===== config.mk =====
export PLATFORM = ihp-sg13g2
export DESIGN_NAME = display_scan_ctrl_flat
export DESIGN_NICKNAME = d
export VERILOG_FILES = /design/src/rtl/display_scan_ctrl_if.sv /design/src/rtl/display_scan_ctrl.sv /design/src/flat_wrapper.sv
export SDC_FILE = /design/constraint.sdc
export NUM_CORES = 1
export LEC_CHECK = 0
export ABC_AREA = 1
export BUFFER_PORTS_ARGS = -buffer_cell sg13g2_buf_1
export CAP_MARGIN = 20
export CORE_MARGIN = 24
export CORE_UTILIZATION = 45
export DETAILED_ROUTE_END_ITERATION = 6
export GPL_ROUTABILITY_DRIVEN = 0
export PLACE_DENSITY = 0.69
export SLEW_MARGIN = 20
export SYNTH_ARGS = -nofsm -noshare
export SYNTH_HDL_FRONTEND = slang
export SYNTH_SLANG_ARGS = --single-unit

===== constraint.sdc =====
create_clock -name clk -period 1 [get_ports clk]
set_input_delay 0.1 -clock clk [delete_from_list [all_inputs] [get_ports clk]]
set_output_delay 0.1 -clock clk [all_outputs]
set_load 0.005 [all_outputs]

===== src/rtl/display_scan_ctrl_if.sv =====
// Bundle of the control inputs and display drive outputs of display_scan_ctrl.
// clk and rst_n are plain module ports and are not part of this bundle.
interface display_scan_ctrl_if;
  logic       ena;
  logic [3:0] digit1;
  logic [3:0] digit10;
  logic [6:0] duty;
  logic       duty_valid;
  logic       seg_pol;
  logic       com_pol;
  logic       blank10;
  logic [7:0] seg;
  logic       com1;
  logic       com10;
  logic [1:0] com_oe;
  logic       frame_tick;

  modport master (
    output ena, digit1, digit10, duty, duty_valid, seg_pol, com_pol, blank10,
    input  seg, com1, com10, com_oe, frame_tick
  );

  modport slave (
    input  ena, digit1, digit10, duty, duty_valid, seg_pol, com_pol, blank10,
    output seg, com1, com10, com_oe, frame_tick
  );
endinterface


===== src/rtl/display_scan_ctrl.sv =====
// Two-digit multiplexed 7-segment scanner with PWM brightness.
// Each frame has a units slot followed by a tens slot, and each slot has 128 PWM steps.
module display_scan_ctrl #(
  parameter int unsigned PRESCALE = 4
) (
  input logic               clk,
  input logic               rst_n,
  display_scan_ctrl_if.slave bus
);
  localparam logic [6:0] DUTY_RST = 7'h40;
  localparam int PW = (PRESCALE > 1) ? $clog2(PRESCALE) : 1;
  localparam logic [PW-1:0] PRESC_MAX = PW'(PRESCALE - 1);

  typedef enum logic [1:0] {IDLE, SLOT1, SLOT10} state_t;

  state_t        r_state, w_state_next;
  logic [PW-1:0] r_presc, w_presc_next;
  logic [6:0]    r_step, w_step_next;
  logic          r_frame_tick, w_frame_start;
  logic [3:0]    r_shadow1, r_shadow10;
  logic          r_blank10;
  logic [6:0]    r_duty_pend, r_duty_act;

  always_comb begin
    w_state_next = r_state;
    w_presc_next = r_presc;
    w_step_next  = r_step;
    if (!bus.ena) begin
      w_state_next = IDLE;
      w_presc_next = '0;
      w_step_next  = '0;
    end else begin
      case (r_state)
        IDLE: begin
          w_state_next = SLOT1;
          w_presc_next = '0;
          w_step_next  = '0;
        end
        default: begin
          if (r_presc == PRESC_MAX) begin
            w_presc_next = '0;
            // Step 127 wraps to 0, which is also the dead-time step of the next slot.
            w_step_next  = r_step + 7'd1;
            if (r_step == 7'd127) begin
              w_state_next = (r_state == SLOT1) ? SLOT10 : SLOT1;
            end
          end else begin
            w_presc_next = r_presc + PW'(1);
          end
        end
      endcase
    end
  end

  assign w_frame_start = (w_state_next == SLOT1) && (r_state != SLOT1);

  always_ff @(posedge clk or negedge rst_n) begin
    if (!rst_n) begin
      r_state      <= IDLE;
      r_presc      <= '0;
      r_step       <= '0;
      r_frame_tick <= 1'b0;
      r_shadow1    <= '0;
      r_shadow10   <= '0;
      r_blank10    <= 1'b0;
      r_duty_pend  <= DUTY_RST;
      r_duty_act   <= DUTY_RST;
    end else begin
      r_state      <= w_state_next;
      r_presc      <= w_presc_next;
      r_step       <= w_step_next;
      r_frame_tick <= w_frame_start;
      if (bus.duty_valid) begin
        r_duty_pend <= bus.duty;
      end
      // Frame-start cycle is dead time, so refreshing the shadows here cannot tear a lit digit.
      if (r_frame_tick) begin
        r_shadow1  <= bus.digit1;
        r_shadow10 <= bus.digit10;
        r_blank10  <= bus.blank10;
        r_duty_act <= bus.duty_valid ? bus.duty : r_duty_pend;
      end
    end
  end

  logic       w_slot10;
  logic [3:0] w_digit;
  logic       w_blank;
  logic       w_lit;
  logic [6:0] w_pattern;
  logic [7:0] w_seg_lit;

  assign w_slot10 = (r_state == SLOT10);
  assign w_digit  = w_slot10 ? r_shadow10 : r_shadow1;
  assign w_blank  = w_slot10 && r_blank10 && (r_shadow10 == 4'd0);
  assign w_lit    = (r_state != IDLE) && (r_step != 7'd0) && (r_step <= r_duty_act) && !w_blank;

  always_comb begin
    w_pattern = 7'h00;
    case (w_digit)
      4'd0: w_pattern = 7'h3F;
      4'd1: w_pattern = 7'h06;
      4'd2: w_pattern = 7'h5B;
      4'd3: w_pattern = 7'h4F;
      4'd4: w_pattern = 7'h66;
      4'd5: w_pattern = 7'h6D;
      4'd6: w_pattern = 7'h7D;
      4'd7: w_pattern = 7'h07;
      4'd8: w_pattern = 7'h7F;
      4'd9: w_pattern = 7'h6F;
      default: w_pattern = 7'h00;
    endcase
  end

  // Polarity is applied last so a polarity change shows up in the same cycle.
  assign w_seg_lit  = w_lit ? {1'b0, w_pattern} : 8'h00;
  assign bus.seg    = w_seg_lit ^ {8{~bus.seg_pol}};
  assign bus.com1   = ~((w_lit && (r_state == SLOT1)) ^ bus.com_pol);
  assign bus.com10  = ~((w_lit && w_slot10) ^ bus.com_pol);
  assign bus.com_oe = (r_state != IDLE) ? 2'b11 : 2'b00;
  assign bus.frame_tick = r_frame_tick;
endmodule


===== src/flat_wrapper.sv =====
// flat-port wrapper written by rule: the top's interface ports become plain ports
module display_scan_ctrl_flat 
#(
  parameter int unsigned PRESCALE = 4
)
  (clk, rst_n, bus_ena, bus_digit1, bus_digit10, bus_duty, bus_duty_valid, bus_seg_pol, bus_com_pol, bus_blank10, bus_seg, bus_com1, bus_com10, bus_com_oe, bus_frame_tick);
  display_scan_ctrl_if bus_i ();
  input logic clk;
  input logic rst_n;
  input wire logic [$bits(bus_i.ena)-1:0] bus_ena;
  input wire logic [$bits(bus_i.digit1)-1:0] bus_digit1;
  input wire logic [$bits(bus_i.digit10)-1:0] bus_digit10;
  input wire logic [$bits(bus_i.duty)-1:0] bus_duty;
  input wire logic [$bits(bus_i.duty_valid)-1:0] bus_duty_valid;
  input wire logic [$bits(bus_i.seg_pol)-1:0] bus_seg_pol;
  input wire logic [$bits(bus_i.com_pol)-1:0] bus_com_pol;
  input wire logic [$bits(bus_i.blank10)-1:0] bus_blank10;
  output wire logic [$bits(bus_i.seg)-1:0] bus_seg;
  output wire logic [$bits(bus_i.com1)-1:0] bus_com1;
  output wire logic [$bits(bus_i.com10)-1:0] bus_com10;
  output wire logic [$bits(bus_i.com_oe)-1:0] bus_com_oe;
  output wire logic [$bits(bus_i.frame_tick)-1:0] bus_frame_tick;
  assign bus_i.ena = bus_ena;
  assign bus_i.digit1 = bus_digit1;
  assign bus_i.digit10 = bus_digit10;
  assign bus_i.duty = bus_duty;
  assign bus_i.duty_valid = bus_duty_valid;
  assign bus_i.seg_pol = bus_seg_pol;
  assign bus_i.com_pol = bus_com_pol;
  assign bus_i.blank10 = bus_blank10;
  assign bus_seg = bus_i.seg;
  assign bus_com1 = bus_i.com1;
  assign bus_com10 = bus_i.com10;
  assign bus_com_oe = bus_i.com_oe;
  assign bus_frame_tick = bus_i.frame_tick;
  display_scan_ctrl #(.PRESCALE(PRESCALE)) u_core (.clk(clk), .rst_n(rst_n), .bus(bus_i));
endmodule

==> impl_metrics.ini, run 1 <==
[outcome]
status = finished with violations
violations = negative setup slack

[critical_path]
path_buf_inv = 5
path_cells = inv_8 -> nand2_2 -> buf_8 -> nor2_2 -> nand3_1 -> nand3_1 -> a21oi_2 -> buf_1 -> buf_2 -> nand2_2 -> xnor2_1 -> buf_2
critPathSlowestCell = dfrbpq_2
crit_type = register to output port
cp-start-kind = register
end_kind = output port
worstPathRequired_ns = 0.90
arrival_ns = 1.36
critPathMaxFanout = 5
cp_top_family = buffers and inverters
max_stage_delay_ns = 0.22

[detailed_routing]
drc_errors = 0
vias = 1881
drt_iter0_drc = 120
firstDrtPassIters = 4
via_per_inst = 5.329
metal2_length_microns = 4123
route.antenna.remaining_nets = 0
wl_per_cell_microns = 20.69
metal4_length_microns = 197
wl_metal3_microns = 2984
drt-total-wl_microns = 7305

[clock_network]
clock-sinks = 35
cts_buffer_depth = 2
cts_tree = built
htreeDepth = 3
clkLatencyLatePin_ns = 0.23
cts_made_buffers = 9
ctsRootBufferMaster = buf_4
clk_transition_reported_paths_ns = 0.04

[timing]
skew_ns = 0.005129
tightest_slew_ns = 0.2363
worst_slack_ns = -0.4583
rsz0062_at_grt = yes
slew_viol_final = 0
fmax_ghz = 0.6857
hold_slack_ns = 0.04300
slew_headroom_pct = 90.58
fin_crit_sh_pct = 145.8
drv_fanout = 0
min_period_ns = 1.458
tns_ns = -4.190
timing.final.hold_violations = 0
setup_viol = 14

[flow_run]
cap_violations = 0

[yosys]
synth.top_cell.area_share_pct = 50.08
ys_seq_elements = 35
synth_area_sq_mm = 0.003424
synth_warnings = 1
yosysTopAreaCell = dfrbpq_1
synth_cells = 228
synthTopCellsByArea = dfrbpq_1 50%, nand2_1 11%, mux2_1 8.5%
syn_area_per_cell_sq_um = 15.02
syn-num-nets = 250
synthDistinctLibCells = 22
synth_seq_area_share_pct = 50.08

[power]
combPwrFrac_pct = 15.0
p_int_mw = 2.628
swShare_pct = 19.43
ir_worst_vdd_mv = 8.827
p_seq_share_pct = 64.0
leakage_nw = 181.8
power.density_mw_per_mm2 = 692.9
pwr-share-clk_pct = 21.1
power_mw = 3.262
p_switching_mw = 0.6339

[placed_design]
dp.cells = 324
dp_hpwl_microns = 5016
io_buffers = 34

[die]
dieArea_sq_mm = 0.01829
taps = 0
io_pins = 35
fp-row-count = 22
initial_utilization_pct = 47.39
dieHeight_microns = 135.2
die_x_microns = 135.2
core_sq_mm = 0.007225

[global_routing]
track_usage_pct = 5.615
globalRouteOverflowTotal = 0
antenna_found_initial = 0
grt_max_degree = 9
grt_pass1_vias = 1980
grt_first_pass_wirelength_microns = 11470

[finish]
nets = 372
n_antenna_cell = 0
fin_cells = 353
final_util_pct = 65.17
nFillCells = 387
layout_common_cells = 84 x buf_1, 35 x nand2_1, 32 x dfrbpq_1
areaGrowthSynthToFinish_pct = 37.52
drive_gt1_share_pct = 27.48
mostFrequentLayoutCell = buf_1

[worst_hold_path]
hp-class = input pin to register
[worst register-to-register path: stages, from the launching register on]
cell and delay, ns:
dfrbpq_1 0.19, buf_2 0.07, buf_1 0.07, nand2_2 0.06
nor2_2 0.07, nand2_2 0.06, nor2_2 0.07, nand4_1 0.15
inv_2 0.08, nand2_2 0.07, nand2_2 0.05, a21oi_2 0.04
[kinds of logic after synthesis]
group,after synthesis,synth area share (%)
flops,35,50.08
compound gates,25,6.728
simple gates,115,26.60
mux,16,8.479
xor+xnor,5,2.120
buf+inv,32,5.988
[registers in the layout, summed over array words and instances, names as in the netlist]
register / flops
u_core.r_step: 7
u_core.r_shadow10: 4
u_core.bus.frame_tick: 1
u_core.r_duty_act: 7
u_core.r_blank10: 1
u_core.r_state: 2
u_core.r_presc: 2
u_core.r_duty_pend: 7
u_core.r_shadow1: 4
[Yosys cell counts (all sizes together)]
master,number
nand4,8
xor2,1
a21oi,11
nor2b,3
nand2b,1
o21ai,12
xnor2,4
mux2,16
nand2,51
a22oi,2
nor3,7
nor2,36
inv,27
buf,5
nand3,9
dfrbpq,35
[through the flow]
step                      area (sq um)  setup WS (ns)
final                             4708        -0.4583
after global routing              4708        -0.5812
after CTS                         4580        -0.4144
after detailed placement          4139        -0.2810
after global placement            4139        -0.2426
after floorplan                   3426        -0.1076
[area by class of cell]
| cell class | instances | area [sq um] | share of cell area, % |
|---|---|---|---|
| inverters | 27 | 176.0 | 3.738 |
| multi-input cells | 161 | 1686 | 35.80 |
| clock buffers | 9 | 130.6 | 2.775 |
| repair buffers | 116 | 968.9 | 20.58 |
| flip-flops and latches | 35 | 1720 | 36.53 |
| clock inverters | 5 | 27.22 | 0.5780 |
[power groups by stage]
stage | sequential, mW | combinational (mW) | clock, mW
2_1_floorplan | 2.09 | 0.231 | 0
3_3_place_gp | 2.10 | 0.396 | 0
3_5_place_dp | 2.10 | 0.408 | 0
4_1_cts | 2.09 | 0.448 | 0.699
5_1_grt | 2.10 | 0.546 | 0.760
6_report | 2.09 | 0.488 | 0.687
[path summary, 6_finish.rpt]
| check | from | end | slack [ns] | depth (start not counted) |
|---|---|---|---|---|
| min | bus_digit1[3] | u_core.r_shadow1[3] | 0.04 | 3 |
| min in group asynchronous | rst_n | u_core.r_step[0] | 0.18 | 1 |
| max reg2reg | u_core.r_step[0] | u_core.r_state[0] | -0.11 | 11 |
| min reg2reg | u_core.r_presc[0] | u_core.r_presc[0] | 0.28 | 1 |
| max | u_core.r_state[0] | bus_seg[6] | -0.46 | 12 |
| max in group asynchronous | rst_n | u_core.r_shadow1[0] | 0.51 | 2 |
[layer usage]
| metal | global-route usage [%] | vias up | share of wire [%] |
|---|---|---|---|
| Metal2 | 14.39 | 832 | 56 |
| Metal4 | 0.2556 | 0 | 2.7 |
| Metal1 | - | 1014 | - |
| Metal3 | 8.530 | 35 | 41 |
| Metal5 | 0 | - | 0 |
[timing repair]
action / CTS / global route
setup buffers: 19 / 8
hold buffers: 0 / 0
gates resized for setup: 43 / 36
pin swaps: 12 / 14
setup endpoints to repair: 13 / 22
No activity file was read; power rests on OpenSTA's default activity.
==> run 2, diff against run 1 <==
--- a/config.mk
+++ b/config.mk
@@ -5,14 +5,13 @@
 export SDC_FILE = /design/constraint.sdc
 export NUM_CORES = 1
 export LEC_CHECK = 0
-export ABC_AREA = 1
 export BUFFER_PORTS_ARGS = -buffer_cell sg13g2_buf_1
 export CAP_MARGIN = 20
 export CORE_MARGIN = 24
 export CORE_UTILIZATION = 45
 export DETAILED_ROUTE_END_ITERATION = 6
 export GPL_ROUTABILITY_DRIVEN = 0
-export PLACE_DENSITY = 0.69
+export PLACE_DENSITY = 0.68
 export SLEW_MARGIN = 20
 export SYNTH_ARGS = -nofsm -noshare
 export SYNTH_HDL_FRONTEND = slang
==> run 2 against run 1 <==
The flow still finishes with violations (negative setup slack). Wire length shrank 3.6%. Sequential cell count is the same. Clock skew shrank 0.00072 ns. Cell count shrank 8.2%. Register-to-register slack gained 0.03 ns. Sequential power is essentially flat. Design area shrank 0.73%. Non-clock buffer count shrank 5. Clock power shrank 2%. Utilization shrank 5.6 points. Hold slack gained 0.0055 ns. Count of clock-buffer cells in the layout is the same.
==> impl_metrics.ini, run 2 <==
[outcome]
status = finished with violations
violations = negative setup slack

[timing]
skew_ns = 0.004406
timing.final.hold_violations = 0
tightest_slew_ns = 0.2211
setup_viol = 13
fin_crit_sh_pct = 148.7
min_period_ns = 1.487
rsz0062_at_grt = yes
drv_fanout = 0
slew_headroom_pct = 91.18
fmax_ghz = 0.6726
worst_slack_ns = -0.4867
slew_viol_final = 0

[global_routing]
grt_pass1_vias = 1888
track_usage_pct = 5.302
grt_max_degree = 9
globalRouteOverflowTotal = 0
grt_first_pass_wirelength_microns = 11480
antenna_found_initial = 0

[yosys]
synth_area_sq_mm = 0.003671
synthTopCellsByArea = dfrbpq_1 47%, mux2_1 9.9%, xnor2_1 7.1%
yosysMostFrequentCell = dfrbpq_1
synth_commonest_cells = 35 x dfrbpq_1, 20 x mux2_1, 19 x nand2_1, 18 x xnor2_1, 14 x o21ai_1
syn_area_per_cell_sq_um = 17.48
synth_warnings = 1
yosysTopAreaCell = dfrbpq_1
synth_ff_type = dfrbpq_1
synth_seq_area_share_pct = 46.71
synth_cells = 210
synth.top_cell.area_share_pct = 46.71
synthDistinctLibCells = 31
ys_seq_elements = 35
syn-num-nets = 232

[finish]
final_util_pct = 59.57
n_antenna_cell = 0
mostFrequentLayoutCell = buf_1
layout_common_cells = 91 x buf_1, 26 x dfrbpq_1, 20 x mux2_1
nets = 343
drive_gt1_share_pct = 17.59
areaGrowthSynthToFinish_pct = 27.34
largest_registers = u_core.r_duty_act: 7 flops, u_core.r_duty_pend: 7 flops, u_core.r_step: 7 flops

[detailed_routing]
drt-total-wl_microns = 7045
route.antenna.remaining_nets = 0
wl_per_cell_microns = 21.74
drc_errors = 0
vias = 1783
firstDrtPassIters = 4
via_per_inst = 5.503
drt_iter0_drc = 93

[die]
dieArea_sq_mm = 0.01913
core_sq_mm = 0.007845
initial_utilization_pct = 46.79
fp-row-count = 23
die_x_microns = 138.3
taps = 0
dieHeight_microns = 138.3
io_pins = 35

[clock_network]
clk_transition_reported_paths_ns = 0.04
clkLatencyLatePin_ns = 0.22
cts_tree = built
clock-sinks = 35
holdBufCountCts = 0
htreeDepth = 3
cts_buffer_depth = 2
cts_made_buffers = 9
ctsRootBufferMaster = buf_4

[power]
power.density_mw_per_mm2 = 706.7
ir_worst_vdd_mv = 11.62
power_mw = 3.303
leakage_nw = 219.3

[critical_path]
path_cells = nand2b_2 -> buf_1 -> mux2_2 -> or2_1 -> a221oi_1 -> xnor2_1 -> buf_2
cp-start-kind = register
max_stage_delay_ns = 0.19
crit_start = u_core.r_state[0]
crit_end = bus_seg[3]
crit_type = register to output port
end_kind = output port
critPathSlowestCell = dfrbpq_2
worstPathRequired_ns = 0.90
worstReg2RegEnd = u_core.bus.frame_tick
r2r_start = u_core.r_step[1]
reg2reg_depth = 7
critPathMaxFanout = 7
arrival_ns = 1.39
ff2ff_setup_slack_ns = -0.08

[flow_run]
cap_violations = 0

[placed_design]
io_buffers = 34
dp_hpwl_microns = 5550

[worst_hold_path]
hp-start = bus_digit1[3]
hp-class = input pin to register
-- run 2: changes by cell type in the layout (fill, tap and decap cells not counted), sizes merged, moves of 5 or more --
cell | previous run | this run
nand2 | 51 | 19
inv | 32 | 15
xnor2 | 4 | 18
mux2 | 16 | 26
or2 | 0 | 5
nand2b | 1 | 6
nor2 | 36 | 12
buf | 125 | 120
-- run 2: worst min-delay path by stage --
| stage | endpoint | cells past startpoint |
|---|---|---|
| 5_1_grt | u_core.r_state[1] | 3 |
| 6_report | u_core.r_shadow1[3] | 3 |
| 3_3_place_gp | u_core.r_shadow10[3] | 3 |
| 4_1_cts | u_core.r_shadow1[3] | 3 |
| 2_1_floorplan | u_core.r_state[1] | 2 |
| 3_5_place_dp | u_core.r_shadow1[3] | 3 |
-- run 2: repair_timing --
| action | CTS | global route |
|---|---|---|
| pin swaps | 10 | 8 |
| setup buffers | 4 | 6 |
| gates resized for setup | 15 | 7 |
| gates cloned | 0 | 0 |
| endpoints found under the setup margin | 13 | 16 |
-- run 2: layout make-up --
type | count | area, sq um
Sequential cell | 35 | 1731
Clock buffer | 9 | 130.6
Fill cell | 438 | 3172
Multi-Input combinational cell | 154 | 1863
Inverter | 10 | 54.43
Clock inverter | 5 | 27.22
Timing Repair Buffer | 111 | 867.3
-- run 2: cell families after synthesis --
family | share of synthesized area, %
compound gates | 6.919
xor+xnor | 9.095
buf+inv | 4.152
flops | 46.71
mux | 13.15
simple gates | 19.97
-- run 2: critical path, delay by kind of cell (launching register included) --
kind,cells,cell delay (ns)
simple gates,2,0.30
buf+inv,2,0.21
flops,1,0.19
compound gates,1,0.17
mux,1,0.16
xor+xnor,1,0.14
-- run 2: through the flow --
stage / area [sq um] / setup TNS, ns / std cells / setup WS (ns) / hold slack [ns]
final: 4674 / -4.149 / 324 / -0.4867 / 0.04851
after detailed placement: 4362 / -2.150 / 301 / -0.2385 / 0.2742
after global placement: 4362 / -1.957 / 301 / -0.2162 / 0.2744
after floorplan: 3692 / -0.3617 / 210 / -0.1006 / 0.1794
after global routing: 4674 / -5.681 / 324 / -0.6117 / 0.03563
after CTS: 4616 / -4.111 / 319 / -0.4580 / 0.04114
-- run 2: layer usage --
layer	GRT usage (%)	vias to the layer above	wire (microns)
Metal3	7.941	29	2856
Metal1	-	978	-
Metal2	13.98	776	4061
Metal4	0	0	126
Metal5	0	-	0
-- run 2: report_power, final --
group	total [mW]	switching, mW	internal [mW]
combinational	0.523	0.237	0.285
clock	0.673	0.329	0.344
sequential	2.11	0.0582	2.05
==> run 3, diff against run 2 <==
==> constraint.sdc (replaced) <==
create_clock -name clk -period 1 [get_ports clk]
set_input_delay 0.1 -clock clk [delete_from_list [all_inputs] [get_ports clk]]
set_output_delay 0.1 -clock clk [all_outputs]
set_load 0.01 [all_outputs]
==> run 3 against run 2 <==
Power increased by 0.16%. First-iteration DRC count increased by 5.4%. The run still ends with negative setup slack unresolved. Via count decreased by 2.7%.
==> impl_metrics.ini, run 3 (synthesized netlist as in run 2, its figures left out) <==
[finish]
layout_common_cells = 76 x buf_1, 26 x dfrbpq_1, 23 x buf_2
areaGrowthSynthToFinish_pct = 26.30
largest_registers = u_core.r_duty_act: 7 flops, u_core.r_duty_pend: 7 flops, u_core.r_step: 7 flops
nFillCells = 432
nets = 336
n_antenna_cell = 0
drive_gt1_share_pct = 20.82
mostFrequentLayoutCell = buf_1

[die]
io_pins = 35
initial_utilization_pct = 46.79
die_x_microns = 138.3
core_sq_mm = 0.007845
fp-row-count = 23
taps = 0
dieArea_sq_mm = 0.01913
dieHeight_microns = 138.3

[clock_network]
cts_tree = built
cts_made_buffers = 9
cts_buffer_depth = 2
holdBufCountCts = 0
clk_transition_reported_paths_ns = 0.04
htreeDepth = 3
ctsRootBufferMaster = buf_4
clock-sinks = 35
clkLatencyLatePin_ns = 0.22

[detailed_routing]
highest_layer = Metal4
drt_iter0_drc = 98
metal2_length_microns = 3976
drt-total-wl_microns = 6937
wl_metal3_microns = 2830
drc_errors = 0
vias = 1735
route.antenna.remaining_nets = 0
via_per_inst = 5.473
wl_per_cell_microns = 21.88
firstDrtPassIters = 4
metal4_length_microns = 130

[timing]
setup_viol = 13
min_period_ns = 1.510
rsz0062_at_grt = yes
fmax_ghz = 0.6621
tightest_slew_ns = 0.2030
skew_ns = 0.004648
slew_headroom_pct = 91.90
hold_slack_ns = 0.04374
fin_crit_sh_pct = 151.0
timing.final.hold_violations = 0
drv_fanout = 0
worst_slack_ns = -0.5104
slew_viol_final = 0

[critical_path]
arrival_ns = 1.41
critPathMaxFanout = 8
cp_top_family = simple AND/OR/NAND/NOR gates
path_cells = nand2b_2 -> buf_2 -> nand3_1 -> and3_1 -> o21ai_1 -> a221oi_1 -> xnor2_1 -> buf_2
worstPathRequired_ns = 0.90
end_kind = output port
cp-start-kind = register
cpMostUsedCell = buf_2
crit_type = register to output port
path_buf_inv = 2
max_stage_delay_ns = 0.19
critPathSlowestCell = a221oi_1

[global_routing]
grt_max_degree = 9
track_usage_pct = 5.229
grt_pass1_vias = 1884
globalRouteOverflowTotal = 0
grt_first_pass_wirelength_microns = 11360
antenna_found_initial = 0

[power]
power_mw = 3.308
power.density_mw_per_mm2 = 713.6
leakage_nw = 224.3
ir_worst_vdd_mv = 5.778

[worst_hold_path]
hp-class = input pin to register

[placed_design]
io_buffers = 34
dp_hpwl_microns = 5537

[outcome]
violations = negative setup slack
status = finished with violations

[flow_run]
cap_violations = 0
[run 3: changes by cell type in the layout (fill, tap and decap cells not counted), sizes merged]
cell	before	now
buf	120	113
[run 3: report_power, final]
part	switching (mW)	internal, mW	total, mW
Combinational	0.238	0.295	0.532
Clock	0.325	0.344	0.669
Sequential	0.0590	2.05	2.11
Total	0.622	2.69	3.31
[run 3: what timing repair did]
action | in CTS | in global routing
setup endpoints to repair | 13 | 15
setup buffers | 3 | 1
gates resized for setup | 21 | 4
pin swaps | 14 | 8
endpoints found under the hold margin | 0 | 0
[run 3: worst paths after layout]
path                                       start  cells after the start  slack, ns                     to
max                            u_core.r_state[0]                      8      -0.51             bus_seg[3]
min                                bus_digit1[3]                      3       0.04    u_core.r_shadow1[3]
max reg2reg                     u_core.r_step[1]                      7      -0.12      u_core.r_state[0]
min reg2reg                u_core.r_duty_pend[2]                      1       0.32  u_core.r_duty_pend[2]
max in group asynchronous                  rst_n                      2       0.61  u_core.r_duty_pend[3]
min in group asynchronous                  rst_n                      1       0.19   u_core.r_duty_act[3]
[run 3: area by class of cell]
cell class              count  area, sq um  area share, %
inverters                  10        54.43          1.174
repair buffers            104        832.8          17.96
flip-flops and latches     35         1731          37.34
clock inverters             5        27.22         0.5871
clock buffers               9        130.6          2.818
multi-input cells         154         1860          40.12
[run 3: per-stage QoR]
stage	setup slack [ns]	instances	area [sq um]	utilization [%]	TNS (ns)
2_1_floorplan	-0.1215	210	3707	-	-0.5455
3_3_place_gp	-0.2281	299	4371	55.71	-2.130
3_5_place_dp	-0.2993	299	4371	55.71	-2.501
4_1_cts	-0.5267	316	4619	58.88	-4.452
5_1_grt	-0.6007	317	4636	59.09	-5.884
6_report	-0.5104	317	4636	59.09	-4.445
[run 3: tightest hold or removal path, cell delays in order]
cell and delay, ns:
buf_1 0.05, nand2_1 0.04, o21ai_1 0.04
[run 3: per-layer routing]
| metal | up-vias | global-route usage (%) |
|---|---|---|
| Metal1 | 963 | - |
| Metal2 | 744 | 13.60 |
| Metal3 | 28 | 7.977 |
| Metal4 | 0 | 0 |
| Metal5 | - | 0 |
